**src/rtl/uart_tx_gen.sv**
```systemverilog
// UART transmitter: start, DATA_WIDTH data bits LSB first, optional parity, one or two stop bits.
// Define UART_TX_HOLD_BUF_EN to add a one-word holding register for gapless back-to-back frames.
module uart_tx_gen #(
    parameter int DATA_WIDTH = 8,
    parameter int PRESCALE_W = 8
) (
    input  logic                  CLK,
    input  logic                  RST,
    input  logic [DATA_WIDTH-1:0] P_DATA,
    input  logic                  DATA_VALID,
    output logic                  DATA_READY,
    input  logic                  PAR_EN,
    input  logic                  PAR_TYP,
    input  logic                  STOP2,
    input  logic [PRESCALE_W-1:0] PRESCALE,
    output logic                  S_DATA,
    output logic                  BUSY
);
    // state  | meaning
    // IDLE   | line high, waiting for a word
    // START  | start bit (low)
    // DATA   | data bits, LSB first
    // PARITY | parity bit
    // STOP   | stop bit(s), high
    typedef enum logic [2:0] {IDLE, START, DATA, PARITY, STOP} state_t;

    localparam int IDX_W = $clog2(DATA_WIDTH);
    localparam int CNT_W = PRESCALE_W + 1;
    localparam logic [IDX_W-1:0] LAST_IDX = IDX_W'(DATA_WIDTH - 1);

    state_t                  state_q, state_d;
    logic [CNT_W-1:0]        cnt_q, cnt_d;
    logic [IDX_W-1:0]        idx_q, idx_d;
    logic [DATA_WIDTH-1:0]   data_q, data_d;
    logic                    par_en_q, par_en_d;
    logic                    par_typ_q, par_typ_d;
    logic                    stop2_q, stop2_d;
    logic [PRESCALE_W-1:0]   presc_q, presc_d;
    logic                    s_data_q, s_data_d;
    logic                    busy_q, busy_d;

    logic                    accept, tc, load_new, load_buf;
    logic [PRESCALE_W-1:0]   in_presc;
    logic [CNT_W-1:0]        bit_len_m1, stop_len_m1;

`ifdef UART_TX_HOLD_BUF_EN
    logic                    buf_full_q, buf_full_d;
    logic [DATA_WIDTH-1:0]   buf_data_q, buf_data_d;
    logic                    buf_par_en_q, buf_par_en_d;
    logic                    buf_par_typ_q, buf_par_typ_d;
    logic                    buf_stop2_q, buf_stop2_d;
    logic [PRESCALE_W-1:0]   buf_presc_q, buf_presc_d;

    assign DATA_READY = !buf_full_q;
`else
    assign DATA_READY = (state_q == IDLE);
`endif

    assign accept      = DATA_VALID && DATA_READY;
    assign tc          = (cnt_q == '0);
    assign in_presc    = (PRESCALE == '0) ? PRESCALE_W'(1) : PRESCALE;
    assign bit_len_m1  = {1'b0, presc_q} - CNT_W'(1);
    assign stop_len_m1 = stop2_q ? ({presc_q, 1'b0} - CNT_W'(1)) : bit_len_m1;

    always_comb begin
        state_d   = state_q;
        cnt_d     = cnt_q;
        idx_d     = idx_q;
        data_d    = data_q;
        par_en_d  = par_en_q;
        par_typ_d = par_typ_q;
        stop2_d   = stop2_q;
        presc_d   = presc_q;
        load_new  = 1'b0;
        load_buf  = 1'b0;
`ifdef UART_TX_HOLD_BUF_EN
        buf_full_d    = buf_full_q;
        buf_data_d    = buf_data_q;
        buf_par_en_d  = buf_par_en_q;
        buf_par_typ_d = buf_par_typ_q;
        buf_stop2_d   = buf_stop2_q;
        buf_presc_d   = buf_presc_q;
`endif
        case (state_q)
            IDLE:   load_new = accept;
            START: begin
                if (tc) begin
                    state_d = DATA;
                    idx_d   = '0;
                    cnt_d   = bit_len_m1;
                end else begin
                    cnt_d = cnt_q - CNT_W'(1);
                end
            end
            DATA: begin
                if (!tc) begin
                    cnt_d = cnt_q - CNT_W'(1);
                end else if (idx_q != LAST_IDX) begin
                    idx_d = idx_q + IDX_W'(1);
                    cnt_d = bit_len_m1;
                end else if (par_en_q) begin
                    state_d = PARITY;
                    cnt_d   = bit_len_m1;
                end else begin
                    state_d = STOP;
                    cnt_d   = stop_len_m1;
                end
            end
            PARITY: begin
                if (tc) begin
                    state_d = STOP;
                    cnt_d   = stop_len_m1;
                end else begin
                    cnt_d = cnt_q - CNT_W'(1);
                end
            end
            STOP: begin
                if (tc) begin
`ifdef UART_TX_HOLD_BUF_EN
                    // A word arriving on the very last stop cycle chains on directly too.
                    if (buf_full_q)  load_buf = 1'b1;
                    else if (accept) load_new = 1'b1;
                    else             state_d  = IDLE;
`else
                    state_d = IDLE;
`endif
                end else begin
                    cnt_d = cnt_q - CNT_W'(1);
                end
            end
            default: state_d = IDLE;
        endcase

        if (load_new) begin
            data_d    = P_DATA;
            par_en_d  = PAR_EN;
            par_typ_d = PAR_TYP;
            stop2_d   = STOP2;
            presc_d   = in_presc;
        end
`ifdef UART_TX_HOLD_BUF_EN
        if (load_buf) begin
            data_d     = buf_data_q;
            par_en_d   = buf_par_en_q;
            par_typ_d  = buf_par_typ_q;
            stop2_d    = buf_stop2_q;
            presc_d    = buf_presc_q;
            buf_full_d = 1'b0;
        end
        if (accept && !load_new) begin
            buf_full_d    = 1'b1;
            buf_data_d    = P_DATA;
            buf_par_en_d  = PAR_EN;
            buf_par_typ_d = PAR_TYP;
            buf_stop2_d   = STOP2;
            buf_presc_d   = in_presc;
        end
`endif
        if (load_new || load_buf) begin
            state_d = START;
            idx_d   = '0;
            cnt_d   = {1'b0, presc_d} - CNT_W'(1);
        end

        // Line value is registered, so it is derived from the state being entered.
        case (state_d)
            START:   s_data_d = 1'b0;
            DATA:    s_data_d = data_d[idx_d];
            PARITY:  s_data_d = (^data_d) ^ par_typ_d;
            default: s_data_d = 1'b1;
        endcase
        busy_d = (state_d != IDLE);
    end

    always_ff @(posedge CLK) begin
        if (RST) begin
            state_q   <= IDLE;
            cnt_q     <= '0;
            idx_q     <= '0;
            data_q    <= '0;
            par_en_q  <= 1'b0;
            par_typ_q <= 1'b0;
            stop2_q   <= 1'b0;
            presc_q   <= PRESCALE_W'(1);
            s_data_q  <= 1'b1;
            busy_q    <= 1'b0;
        end else begin
            state_q   <= state_d;
            cnt_q     <= cnt_d;
            idx_q     <= idx_d;
            data_q    <= data_d;
            par_en_q  <= par_en_d;
            par_typ_q <= par_typ_d;
            stop2_q   <= stop2_d;
            presc_q   <= presc_d;
            s_data_q  <= s_data_d;
            busy_q    <= busy_d;
        end
    end

`ifdef UART_TX_HOLD_BUF_EN
    always_ff @(posedge CLK) begin
        if (RST) begin
            buf_full_q    <= 1'b0;
            buf_data_q    <= '0;
            buf_par_en_q  <= 1'b0;
            buf_par_typ_q <= 1'b0;
            buf_stop2_q   <= 1'b0;
            buf_presc_q   <= PRESCALE_W'(1);
        end else begin
            buf_full_q    <= buf_full_d;
            buf_data_q    <= buf_data_d;
            buf_par_en_q  <= buf_par_en_d;
            buf_par_typ_q <= buf_par_typ_d;
            buf_stop2_q   <= buf_stop2_d;
            buf_presc_q   <= buf_presc_d;
        end
    end
`endif

    assign S_DATA = s_data_q;
    assign BUSY   = busy_q;
endmodule

```
**config.mk**
```make
export PLATFORM = ihp-sg13g2
export DESIGN_NAME = uart_tx_gen
export DESIGN_NICKNAME = d
export VERILOG_FILES = /design/src/rtl/uart_tx_gen.sv
export SDC_FILE = /design/constraint.sdc
export NUM_CORES = 1
export LEC_CHECK = 0
export BUFFER_PORTS_ARGS = -buffer_cell sg13g2_buf_2
export CAP_MARGIN = 20
export CORE_UTILIZATION = 60
export DETAILED_ROUTE_END_ITERATION = 7
export HOLD_SLACK_MARGIN = 0.15
export PLACE_DENSITY = 0.82
export SYNTH_ARGS = -nofsm -noshare
export SYNTH_HDL_FRONTEND = slang
export SYNTH_SLANG_ARGS = --single-unit
export TNS_END_PERCENT = 10
```
**constraint.sdc**
```tcl
create_clock -name CLK -period 2.2 [get_ports CLK]
set_clock_uncertainty 0.1 [all_clocks]
set_input_delay 0.22 -clock CLK [delete_from_list [all_inputs] [get_ports CLK]]
set_output_delay 0.22 -clock CLK [all_outputs]
set_load 0.005 [all_outputs]
```
# Word level (Yosys, flattened, before mapping)
# Index checks and enable logic that the tools add are counted.
# totals
ff_bits,36
in_bits,22
out_inout_bits,3
elab_cells,64
# op_classes
n_addsub,5
magnitude_cmp,1
n_eq_ne,9
n_mux,30
bitwise,1
n_reduce_logical,8
# op_table
op,count
9-bit two-way mux,8
9-bit one-hot mux with 4 select lines,1
3-bit two-way mux,11
8-bit two-way mux,3
8-bit by 1-bit subtractor with 9-bit output (second input constant),2
9-bit by 1-bit subtractor with 9-bit output (second input constant),2
3-bit one-hot mux with 5 select lines,1
3-bit by 2-bit == test with 1-bit output (second input constant),4
9-bit zero test,1
8-bit zero test,1
8-bit XOR reduction,1
3-bit by 1-bit == test with 1-bit output (second input constant),2
3-bit != test (second input constant),2
3-bit one-hot mux with 2 select lines,1
5-bit nonzero test,1
3-bit by 4-bit < comparator with 1-bit output (second input constant),1
3-bit by 1-bit adder with 3-bit output (second input constant),1
1-bit binary-select mux with 3-bit select,1
3-bit == test (second input constant),1
3-bit zero test,1
1-bit two-way mux,3
1-bit one-hot mux with 3 select lines,1
3-bit nonzero test,1
2-bit AND reduction,1
2 further kinds,2

# Depth between registers and ports, before layout
# Gate-level depths: netlist (run 1).
# depth
depth_word,8
depth_mapped,9
mapped_depth_nobuf,9

# Worst setup path before layout (run 1)
# OpenSTA, ideal clock, no wires.
# synth_path
path_type,flip-flop to flip-flop
from,register cnt_q[0]
to,register cnt_q[6]
setup_time_ns,0.126
arrival_time_ns,1.313
t_required_ns,1.974
path_slack_ns,0.661
path_stages_with_launch,10
path_buffers,0
period_less_slack_ns,1.539
cell_sequence,dfrbpq_1 > or4_1 > nor3_2 > mux2_2 > and2_2 > nand2_2 > nand2_2 > inv_2 > nand2_1 > o21ai_1
# synth_via
elab_chain_cells,4
elab_cells_between_ends,10
classes_between,1 x add/sub; 1 x eq/ne; 6 x mux; 2 x reduce/logical
# synth_rtl
item,line,rtl
start: declaration,32,"logic [CNT_W-1:0] cnt_q, cnt_d;"
start signal: assignment,189,cnt_q <= cnt_d;
9-bit by 1-bit subtractor with 9-bit output or 9-bit zero test (tied branches),-,
"9-bit two-way mux, on equally long branches",-,
9-bit one-hot mux with 4 select lines,84,case (state_q)
9-bit two-way mux,159,if (load_new || load_buf) begin
# Parallel ways exist; a longest one is shown, timed or not. The select of a mux whose other input is x is not followed.
# A chain may end at the register's enable or synchronous reset.

# Worst setup path after layout (run 1)
# layout_path
from,register state_q[0]
to,register data_q[5]
# layout_via
elab_chain_cells,4
# layout_rtl
item,line,rtl
start: declaration,31,"state_t state_q, state_d;"
start signal: assignment,188,state_q <= state_d;
3-bit zero test (*),"56, 84",
1-bit logical AND,59,assign accept = DATA_VALID && DATA_READY;
1-bit two-way mux (*),84,
8-bit two-way mux (*),134,if (load_new) begin
end signal: assignment,191,data_q <= data_d;
end: declaration,34,"logic [DATA_WIDTH-1:0] data_q, data_d;"
# Mark *: on every way between the ends. The rest lies on a longest branch, timed or not.

==> impl_metrics.ini, run 1 <==
[sta]
min_period_ps = 1900
rsz0062_at_grt = false
finalSetupViolCount = 0
fanout_violations = 0
fmax_mhz = 526
min_period_over_period_pct = 86.5
tightest_slew_ps = 476
tns_ps = 0
slew_headroom_pct = 81.0
hold_violations = 0
finalMaxSlewViolations = 0
holdWs_ps = 213
finalWorstSetupSlack_ps = 298

[floorplanning]
num_rows = 23
fp.dieH_um = 123
tapCellCount = 0
dieArea_sq_mm = 0.0152
initial_core_util_pct = 61.3
die_x_um = 123
io_pins = 25
core_area_sq_mm = 0.00764

[grt]
grt_max_degree = 9
use_metal3_pct = 12.6
grt_pass1_vias = 2554
grt_overflow = 0
grt_pass1_wl_mm = 15.0
grt_util_metal2_pct = 22.4
grt_use_total_pct = 8.46
metal4_usage_pct = 0.185
antenna_found_initial = 0
top_usage_layer = Metal2

[placed_design]
post-dp-hpwl_mm = 6.82
gp_congestion = 0.533
io_buffer_count = 24
post-place-ws_ps = 445

[cells_and_area]
finalNetCount = 451
fin_util_pct = 74.3
syn2layout_area_growth_pct = 21.2
diodes = 0
drive_gt1_share_pct = 9.74

[clocking]
clkSinkCount = 36
tritoncts = done
insertion_delay_ps = 220
path_clk_slew_ps = 40
root_buffer = buf_4
clockBufferDepth = 2
htreeDepth = 3
cts_made_buffers = 9

[pwr]
ir_drop_mv = 3.33
p_leak_nw = 153
p_per_area_mw_per_mm2 = 418

[worst_setup_path]
crit_required_ps = 2210
cp.arrival_ps = 1910
cp-start-kind = register
critPathKind = reg2reg
r2r_slack_ps = 300
end_kind = register
cp_max_fo = 8

[detailed_routing]
wl_per_cell_um = 21.3
drt-metal2-wl_mm = 4.77
drc = 0
via_count = 2613
wl_mm = 9.19
viasPerCell = 6.06
wl_metal4_um = 399
antenna_left = 0
drt_iter0_drc = 206
metal3_length_mm = 4.02
dr.pass1.iters = 4

[synthesis]
syn_avg_cell_area_sq_um = 14.0
synth_top_area_share_pct = 37.7
synth-main-ff-cell = dfrbpq_1
syn-cell-area_sq_mm = 0.00468
synth_cell_types = 36
synth.area.top_cells = dfrbpq_1 (38%), a21oi_1 (7.7%), nand2_1 (7.4%)
yosysTopAreaCell = dfrbpq_1
syn_inst = 334
ys_ff_latch = 36
yosysSeqAreaShare_pct = 37.7
synth_warnings = 1

[hold_path]
min_path_type = reg2reg

[job]
drv_cap = 0

[outcome]
status = finished, final reports clean
-- per-layer routing --
layer / share of wire (%) / up-vias
Metal1: - / 1354
Metal2: 52 / 1178
Metal3: 44 / 81
Metal4: 4.3 / 0
Metal5: 0 / -
-- sequential cells by signal (all words and copies together), names as in the netlist --
name	flops
cnt_q	9
presc_q	8
BUSY	1
state_q	3
stop2_q	1
S_DATA	1
idx_q	3
par_en_q	1
par_typ_q	1
data_q	8
-- area by class of cell --
cell class | count | area (sq um)
multi-input cells | 270 | 2720
fillers | 357 | 1960
flip-flops and latches | 36 | 1760
repair buffers | 65 | 715
tie cells | 36 | 261
clock buffers | 9 | 131
inverters | 11 | 61.7
clock inverters | 4 | 21.8
-- Yosys cell counts, types with 2 or more instances --
cell	instances
and3_1	3
or2_1	6
buf_1	11
nand3b_1	6
nand2_1	48
nand4_1	4
o21ai_1	27
a21o_1	2
or3_1	4
nand2b_1	5
nor3_2	2
a21oi_1	40
mux2_1	8
nand3_1	20
a22oi_1	4
nor4_1	5
inv_1	10
a221oi_1	4
and2_1	5
xnor2_1	17
or4_1	4
nor2b_1	3
nor3_1	17
xor2_1	10
buf_2	4
nand2_2	2
dfrbpq_1	36
nor2_1	19
-- placed cells by master (no fill, tap or decap), types with 6 or more instances in the layout --
master         synthesis  routed
buf_1                 11      19
buf_2                  4      24
tiehi                  1      36
dlygate4sd3_1          0      22
nor2_1                19      19
inv_1                 10      14
dfrbpq_1              36      36
or2_1                  6       6
mux2_1                 8       8
xnor2_1               17      17
xor2_1                10      10
o21ai_1               27      27
nor3_1                17      17
a21oi_1               40      40
nand3b_1               6       6
buf_4                  1       9
nand3_1               20      20
nand2_1               48      48
-- kinds of logic (layout without fill, tap and decap cells) --
family | after synthesis | in the layout | share of synthesized area [%]
AO/OA/AOI/OAI | 77 | 77 | 15.7
flip-flops | 36 | 36 | 37.7
other | 1 | 36 | 0.155
multiplexers | 9 | 9 | 3.53
AND/OR/NAND/NOR | 157 | 157 | 30.5
XOR/XNOR | 27 | 27 | 8.37
buffers and inverters | 27 | 89 | 4.11
-- power breakdown --
group	total (W)	internal [W]	switching, W
combinational	0.000913	0.000395	0.000518
sequential	0.00115	0.00106	0.0000980
clock	0.000307	0.000155	0.000152
-- metrics by stage --
step	area, sq um	std cells	power [W]
CTS	5670	431	0.00236
floorplan	4940	369	0.00182
global placement	5160	396	0.00201
detailed placement	5160	396	0.00202
finish	5670	431	0.00237
global route	5670	431	0.00251
-- worst paths after layout --
kind / start / cells past startpoint / end
setup reg to reg: state_q[0] / 7 / data_q[5]
setup / recovery: state_q[0] / 7 / data_q[5]
hold reg to reg: par_typ_q / 2 / par_typ_q
hold / removal: par_typ_q / 2 / par_typ_q
-- timing repair --
| action | in CTS | in global routing |
|---|---|---|
| hold buffers | 22 | 0 |
| resized for setup | 0 | 0 |
| setup buffers | 0 | 0 |
| endpoints found under the hold margin | 20 | 0 |
-- critical path, stage by stage (launching register included) --
cell           delay, ps
dfrbpq_1             250
nor3_1               260
and2_1               210
buf_1                210
buf_1                200
nand2_1              100
a21oi_1               70
dlygate4sd3_1        370
(Power assumes the default switching activity.)
==> inputs of run 2 (changes only) <==
Settings changed: PLACE_DENSITY 0.82 to 0.92.
==> run 2 against run 1 <==
  * Critical path depth did not move
  * Worst hold slack improved by 4.7 ps
  * Routed wire length rose by 22%
  * Critical endpoint is now data_q[4]
  * Cell count fell by 0.70%
  * Sequential cell count did not move
  * Combinational power rose by 4.3%
  * Total power rose by 2.4%
  * Global-route usage rose by 1.9 points
  * Final area fell by 0.86%
  * First-iteration DRC count rose by 12%
  * Clock power rose by 4%
  * Sequential power barely moved
==> impl_metrics.ini, run 2 (synthesis gave the netlist of run 1 again) <==
[floorplanning]
die_x_um = 123
fp.dieH_um = 123
tapCellCount = 0
io_pins = 25
initial_core_util_pct = 61.3
core_area_sq_mm = 0.00764
dieArea_sq_mm = 0.0152
num_rows = 23

[worst_setup_path]
ff2ff_path_depth = 7
crit_required_ps = 2210
crit_path_frequent_cell = buf_1
crit_chain = nor3_1, and2_1, buf_1, buf_1, nand2_1, a21oi_1, dlygate4sd3_1
cp-start-kind = register
end_kind = register
critPathKind = reg2reg
r2r_slack_ps = 180
cp_max_fo = 8
critPathLaunch = state_q[1]
cp_slowest_cell = dlygate4sd3_1
r2r-start = state_q[1]
cpPeakStageDelay_ps = 380
cp.arrival_ps = 2030
r2r_end = data_q[4]

[clocking]
tritoncts = done
clockBufferDepth = 2
path_clk_slew_ps = 40
root_buffer = buf_4
cts_made_buffers = 9
insertion_delay_ps = 230
postCtsSetupBuffers = 0
htreeDepth = 3
clkSinkCount = 36

[sta]
finalSetupViolCount = 0
min_period_over_period_pct = 91.8
fmax_mhz = 495
finalMaxSlewViolations = 0
tightest_slew_ps = 462
tns_ps = 0
rsz0062_at_grt = false
holdWs_ps = 217
min_period_ps = 2020
slew_headroom_pct = 81.6
fanout_violations = 0
finalWorstSetupSlack_ps = 181
hold_violations = 0

[grt]
grt_pass1_vias = 2833
antenna_found_initial = 0
grt_pass1_wl_mm = 18.1
grt_overflow = 0
grt_use_total_pct = 10.4
grt_max_degree = 9

[detailed_routing]
viasPerCell = 6.84
wl_per_cell_um = 26.2
via_count = 2926
drc = 0
wl_mm = 11.2
dr.pass1.iters = 4
drt_iter0_drc = 231
antenna_left = 0

[pwr]
ir_drop_mv = 3.48
clkPwrFrac_pct = 13.2
switchingPower_w = 0.000832
pwr-share-seq_pct = 47.7
switching_share_pct = 34.2
intPower_w = 0.00160
power_frac_comb_pct = 39.2
p_leak_nw = 157
p_per_area_mw_per_mm2 = 432

[cells_and_area]
syn2layout_area_growth_pct = 20.1
final.fill_count = 340
largest_register_ffs = 9
reg_top3 = cnt_q (9), data_q (8), presc_q (8)
fin_util_pct = 73.7
largest_register = cnt_q
drive_gt1_share_pct = 9.81
diodes = 0
regArea_sq_mm = 0.00176
layout_common_cells = nand2_1 (48), a21oi_1 (40), dfrbpq_1 (36), tiehi (36), o21ai_1 (27)
layout_commonest_cell = nand2_1
multi_input_area_sq_mm = 0.00272
finalNetCount = 448
final_area_sq_mm = 0.00562

[job]
drv_cap = 0

[hold_path]
hold_path_depth = 2
hold_end = par_typ_q
min_path_type = reg2reg
hold_path.startpoint = par_typ_q

[placed_design]
place_area_sq_mm = 0.00516
gp_congestion = 0.509
post-dp-hpwl_mm = 7.20
post-place-ws_ps = 439
io_buffer_count = 24

[outcome]
status = finished, final reports clean
[run 2: cell types whose count changed in the layout (fill, tap and decap cells not counted)]
| cell | delta |
|---|---|
| dlygate4sd3_1 | -3 |
[run 2: power by group through the flow]
| stage | registers (W) | logic (W) | clock network [W] |
|---|---|---|---|
| after global placement | 0.00115 | 0.000852 | 0 |
| after detailed placement | 0.00116 | 0.000876 | 0 |
| final | 0.00116 | 0.000952 | 0.000320 |
| after CTS | 0.00115 | 0.000906 | 0.000320 |
| after floorplan | 0.00113 | 0.000682 | 0 |
| after global routing | 0.00117 | 0.00104 | 0.000352 |
[run 2: worst max-delay path by stage]
stage                      endpoint  slack, ps  depth (start not counted)
final                     data_q[4]        180                          7
after global routing      data_q[4]         40                          7
after CTS                 data_q[4]        270                          7
after detailed placement     S_DATA        440                          8
after global placement       S_DATA        460                          6
after floorplan            cnt_q[6]        660                          9
[run 2: stage by stage]
step	std cells	total power [W]
after detailed placement	396	0.00204
final	428	0.00243
after floorplan	369	0.00182
after global placement	396	0.00201
after CTS	428	0.00238
after global routing	428	0.00256
[run 2: worst max-delay path: cells and delay by family (launching register included)]
kind / cells / cell delay [ps]
buf+inv: 3 / 780
flops: 1 / 240
simple gates: 3 / 670
compound gates: 1 / 90
[run 2: routing by layer]
metal | vias to the layer above | share of wire (%) | routed length [um] | track usage (%)
Metal5 | - | 0.19 | 21 | 0
Metal4 | 2 | 12 | 1370 | 1.39
Metal3 | 231 | 40 | 4450 | 14.1
Metal2 | 1348 | 48 | 5360 | 28.1
Metal1 | 1345 | - | - | -
[run 2: area by class of cell]
cell class / count / area share [%]
multi-input cells: 270 / 48.4
flip-flops and latches: 36 / 31.4
repair buffers: 62 / 11.8
tie cells: 36 / 4.65
clock buffers: 9 / 2.32
inverters: 11 / 1.10
clock inverters: 4 / 0.387
[run 2: repair_timing]
| action | CTS | global route |
|---|---|---|
| hold endpoints to repair | 19 | 0 |
| gates resized for setup | 0 | 0 |
| hold buffers | 19 | 0 |
==> inputs of run 3 (changes only) <==
==> constraint.sdc (replaced) <==
create_clock -name CLK -period 2.2 [get_ports CLK]
set_clock_uncertainty 0.1 [all_clocks]
set_input_delay 0.33 -clock CLK [delete_from_list [all_inputs] [get_ports CLK]]
set_output_delay 0.33 -clock CLK [all_outputs]
set_load 0.005 [all_outputs]
==> run 3 against run 2 <==
  * Combinational power decreased by 4.4%
  * Utilization decreased by 4.1 points
  * Setup slack better by 230 ps
  * First-iteration DRC count up 6.5%
  * Maximum frequency is 13% higher
  * Non-clock buffer count shrank 19
  * Final area shrank 5.5%
  * Total power down 2.1%
  * Critical endpoint is now S_DATA
  * Largest cell class unchanged
==> impl_metrics.ini, run 3 (synthesis gave the netlist of run 1 again) <==
[sta]
finalMaxSlewViolations = 0
rsz0062_at_grt = false
min_period_ps = 1790
tightest_slew_ps = 427
fanout_violations = 0
tns_ps = 0
finalSetupViolCount = 0
min_period_over_period_pct = 81.1
fmax_mhz = 560
holdWs_ps = 177
slew_headroom_pct = 83.0
hold_violations = 0

[pwr]
power_frac_comb_pct = 38.2
pwr-share-seq_pct = 48.5
intPower_w = 0.00158
switchingPower_w = 0.000800
p_leak_nw = 169
ir_drop_mv = 5.91
power_w = 0.00238
p_per_area_mw_per_mm2 = 448
clkPwrFrac_pct = 13.3
switching_share_pct = 33.6

[clocking]
cts_made_buffers = 9
postCtsSetupBuffers = 0
ctsHoldBuffers = 0
tritoncts = done
root_buffer = buf_4
clkSinkCount = 36
clockBufferDepth = 2
htreeDepth = 3
path_clk_slew_ps = 40
insertion_delay_ps = 220
cts_resized = 0

[floorplanning]
dieArea_sq_mm = 0.0152
io_pins = 25
initial_core_util_pct = 61.3
num_rows = 23
fp.dieH_um = 123
core_area_sq_mm = 0.00764
tapCellCount = 0
die_x_um = 123

[worst_setup_path]
end_kind = register
cp_max_fo = 8
critPathBufInv = 1
crit_required_ps = 2200
critPathTopFamily = simple AND/OR/NAND/NOR gates
critPathKind = reg2reg
cp_slowest_cell = nor4_1
crit_path_frequent_cell = nand3_1
cp-start-kind = register
crit_chain = nor4_1, nand3_1, buf_1, or4_1, nand3_1, mux2_1, o21ai_1, a221oi_1
cp.arrival_ps = 1780
cpPeakStageDelay_ps = 270

[placed_design]
place_area_sq_mm = 0.00516
io_buffer_count = 24
gp_congestion = 0.516
post-dp-hpwl_mm = 7.21

[cells_and_area]
finalNetCount = 429
final.fill_count = 380
layout_commonest_cell = nand2_1
syn2layout_area_growth_pct = 13.5
final_area_sq_mm = 0.00531
largest_register = cnt_q
largest_register_ffs = 9
reg_top3 = cnt_q (9), data_q (8), presc_q (8)
drive_gt1_share_pct = 10.3
diodes = 0
layout_common_cells = nand2_1 (48), a21oi_1 (40), dfrbpq_1 (36), tiehi (36), o21ai_1 (27)

[detailed_routing]
antenna_left = 0
wl_per_cell_um = 22.7
drt_iter0_drc = 246
drc = 0
via_count = 2653
dr.pass1.iters = 4
wl_mm = 9.29
viasPerCell = 6.49

[grt]
grt_pass1_vias = 2560
antenna_found_initial = 0
grt_overflow = 0
grt_max_degree = 9
grt_pass1_wl_mm = 15.3
grt_use_total_pct = 8.58

[outcome]
status = finished, final reports clean

[hold_path]
min_path_type = in2reg

[job]
drv_cap = 0
run 3: layout make-up:
class / count / area [sq um] / share of cell area, %
sequential: 36 / 1760 / 33.2
multi-input combinational: 270 / 2720 / 51.2
tie: 36 / 261 / 4.92
clock inverter: 4 / 21.8 / 0.410
inverter: 11 / 61.7 / 1.16
clock buffer: 9 / 131 / 2.46
timing repair buffer: 43 / 356 / 6.69
run 3: power groups by stage:
stage	logic (W)	clock network, W	registers (W)
after CTS	0.000886	0.000323	0.00115
after floorplan	0.000682	0	0.00113
after global placement	0.000850	0	0.00116
after global routing	0.000992	0.000347	0.00117
after detailed placement	0.000877	0	0.00116
final	0.000910	0.000316	0.00115
run 3: worst paths after layout:
path	slack, ps	endpoint	startpoint	cells past startpoint
hold reg to reg	210	par_typ_q	par_typ_q	2
setup reg to reg	410	S_DATA	cnt_q[0]	8
hold / removal	180	stop2_q	STOP2	3
setup / recovery	410	S_DATA	cnt_q[0]	8
run 3: layer usage:
metal   track usage [%]  vias up  part of all wire (%)  routed length [um]
Metal1                -     1306                     -                   -
Metal3             12.8      133                    43                4010
Metal2             22.6     1208                    50                4680
Metal4            0.216        6                   6.3                 584
Metal5                0        -                  0.20                  19
run 3: tightest hold or removal path: stages:
cell and delay (ps):
buf_2 60, nand2_1 30, a21oi_1 50
run 3: metrics by stage:
step                setup slack [ps]  utilization [%]  cells
floorplan                        661                -    369
global placement                 478             67.6    396
detailed placement               473             67.6    396
CTS                              453             69.6    409
global route                     308             69.6    409
finish                           415             69.6    409
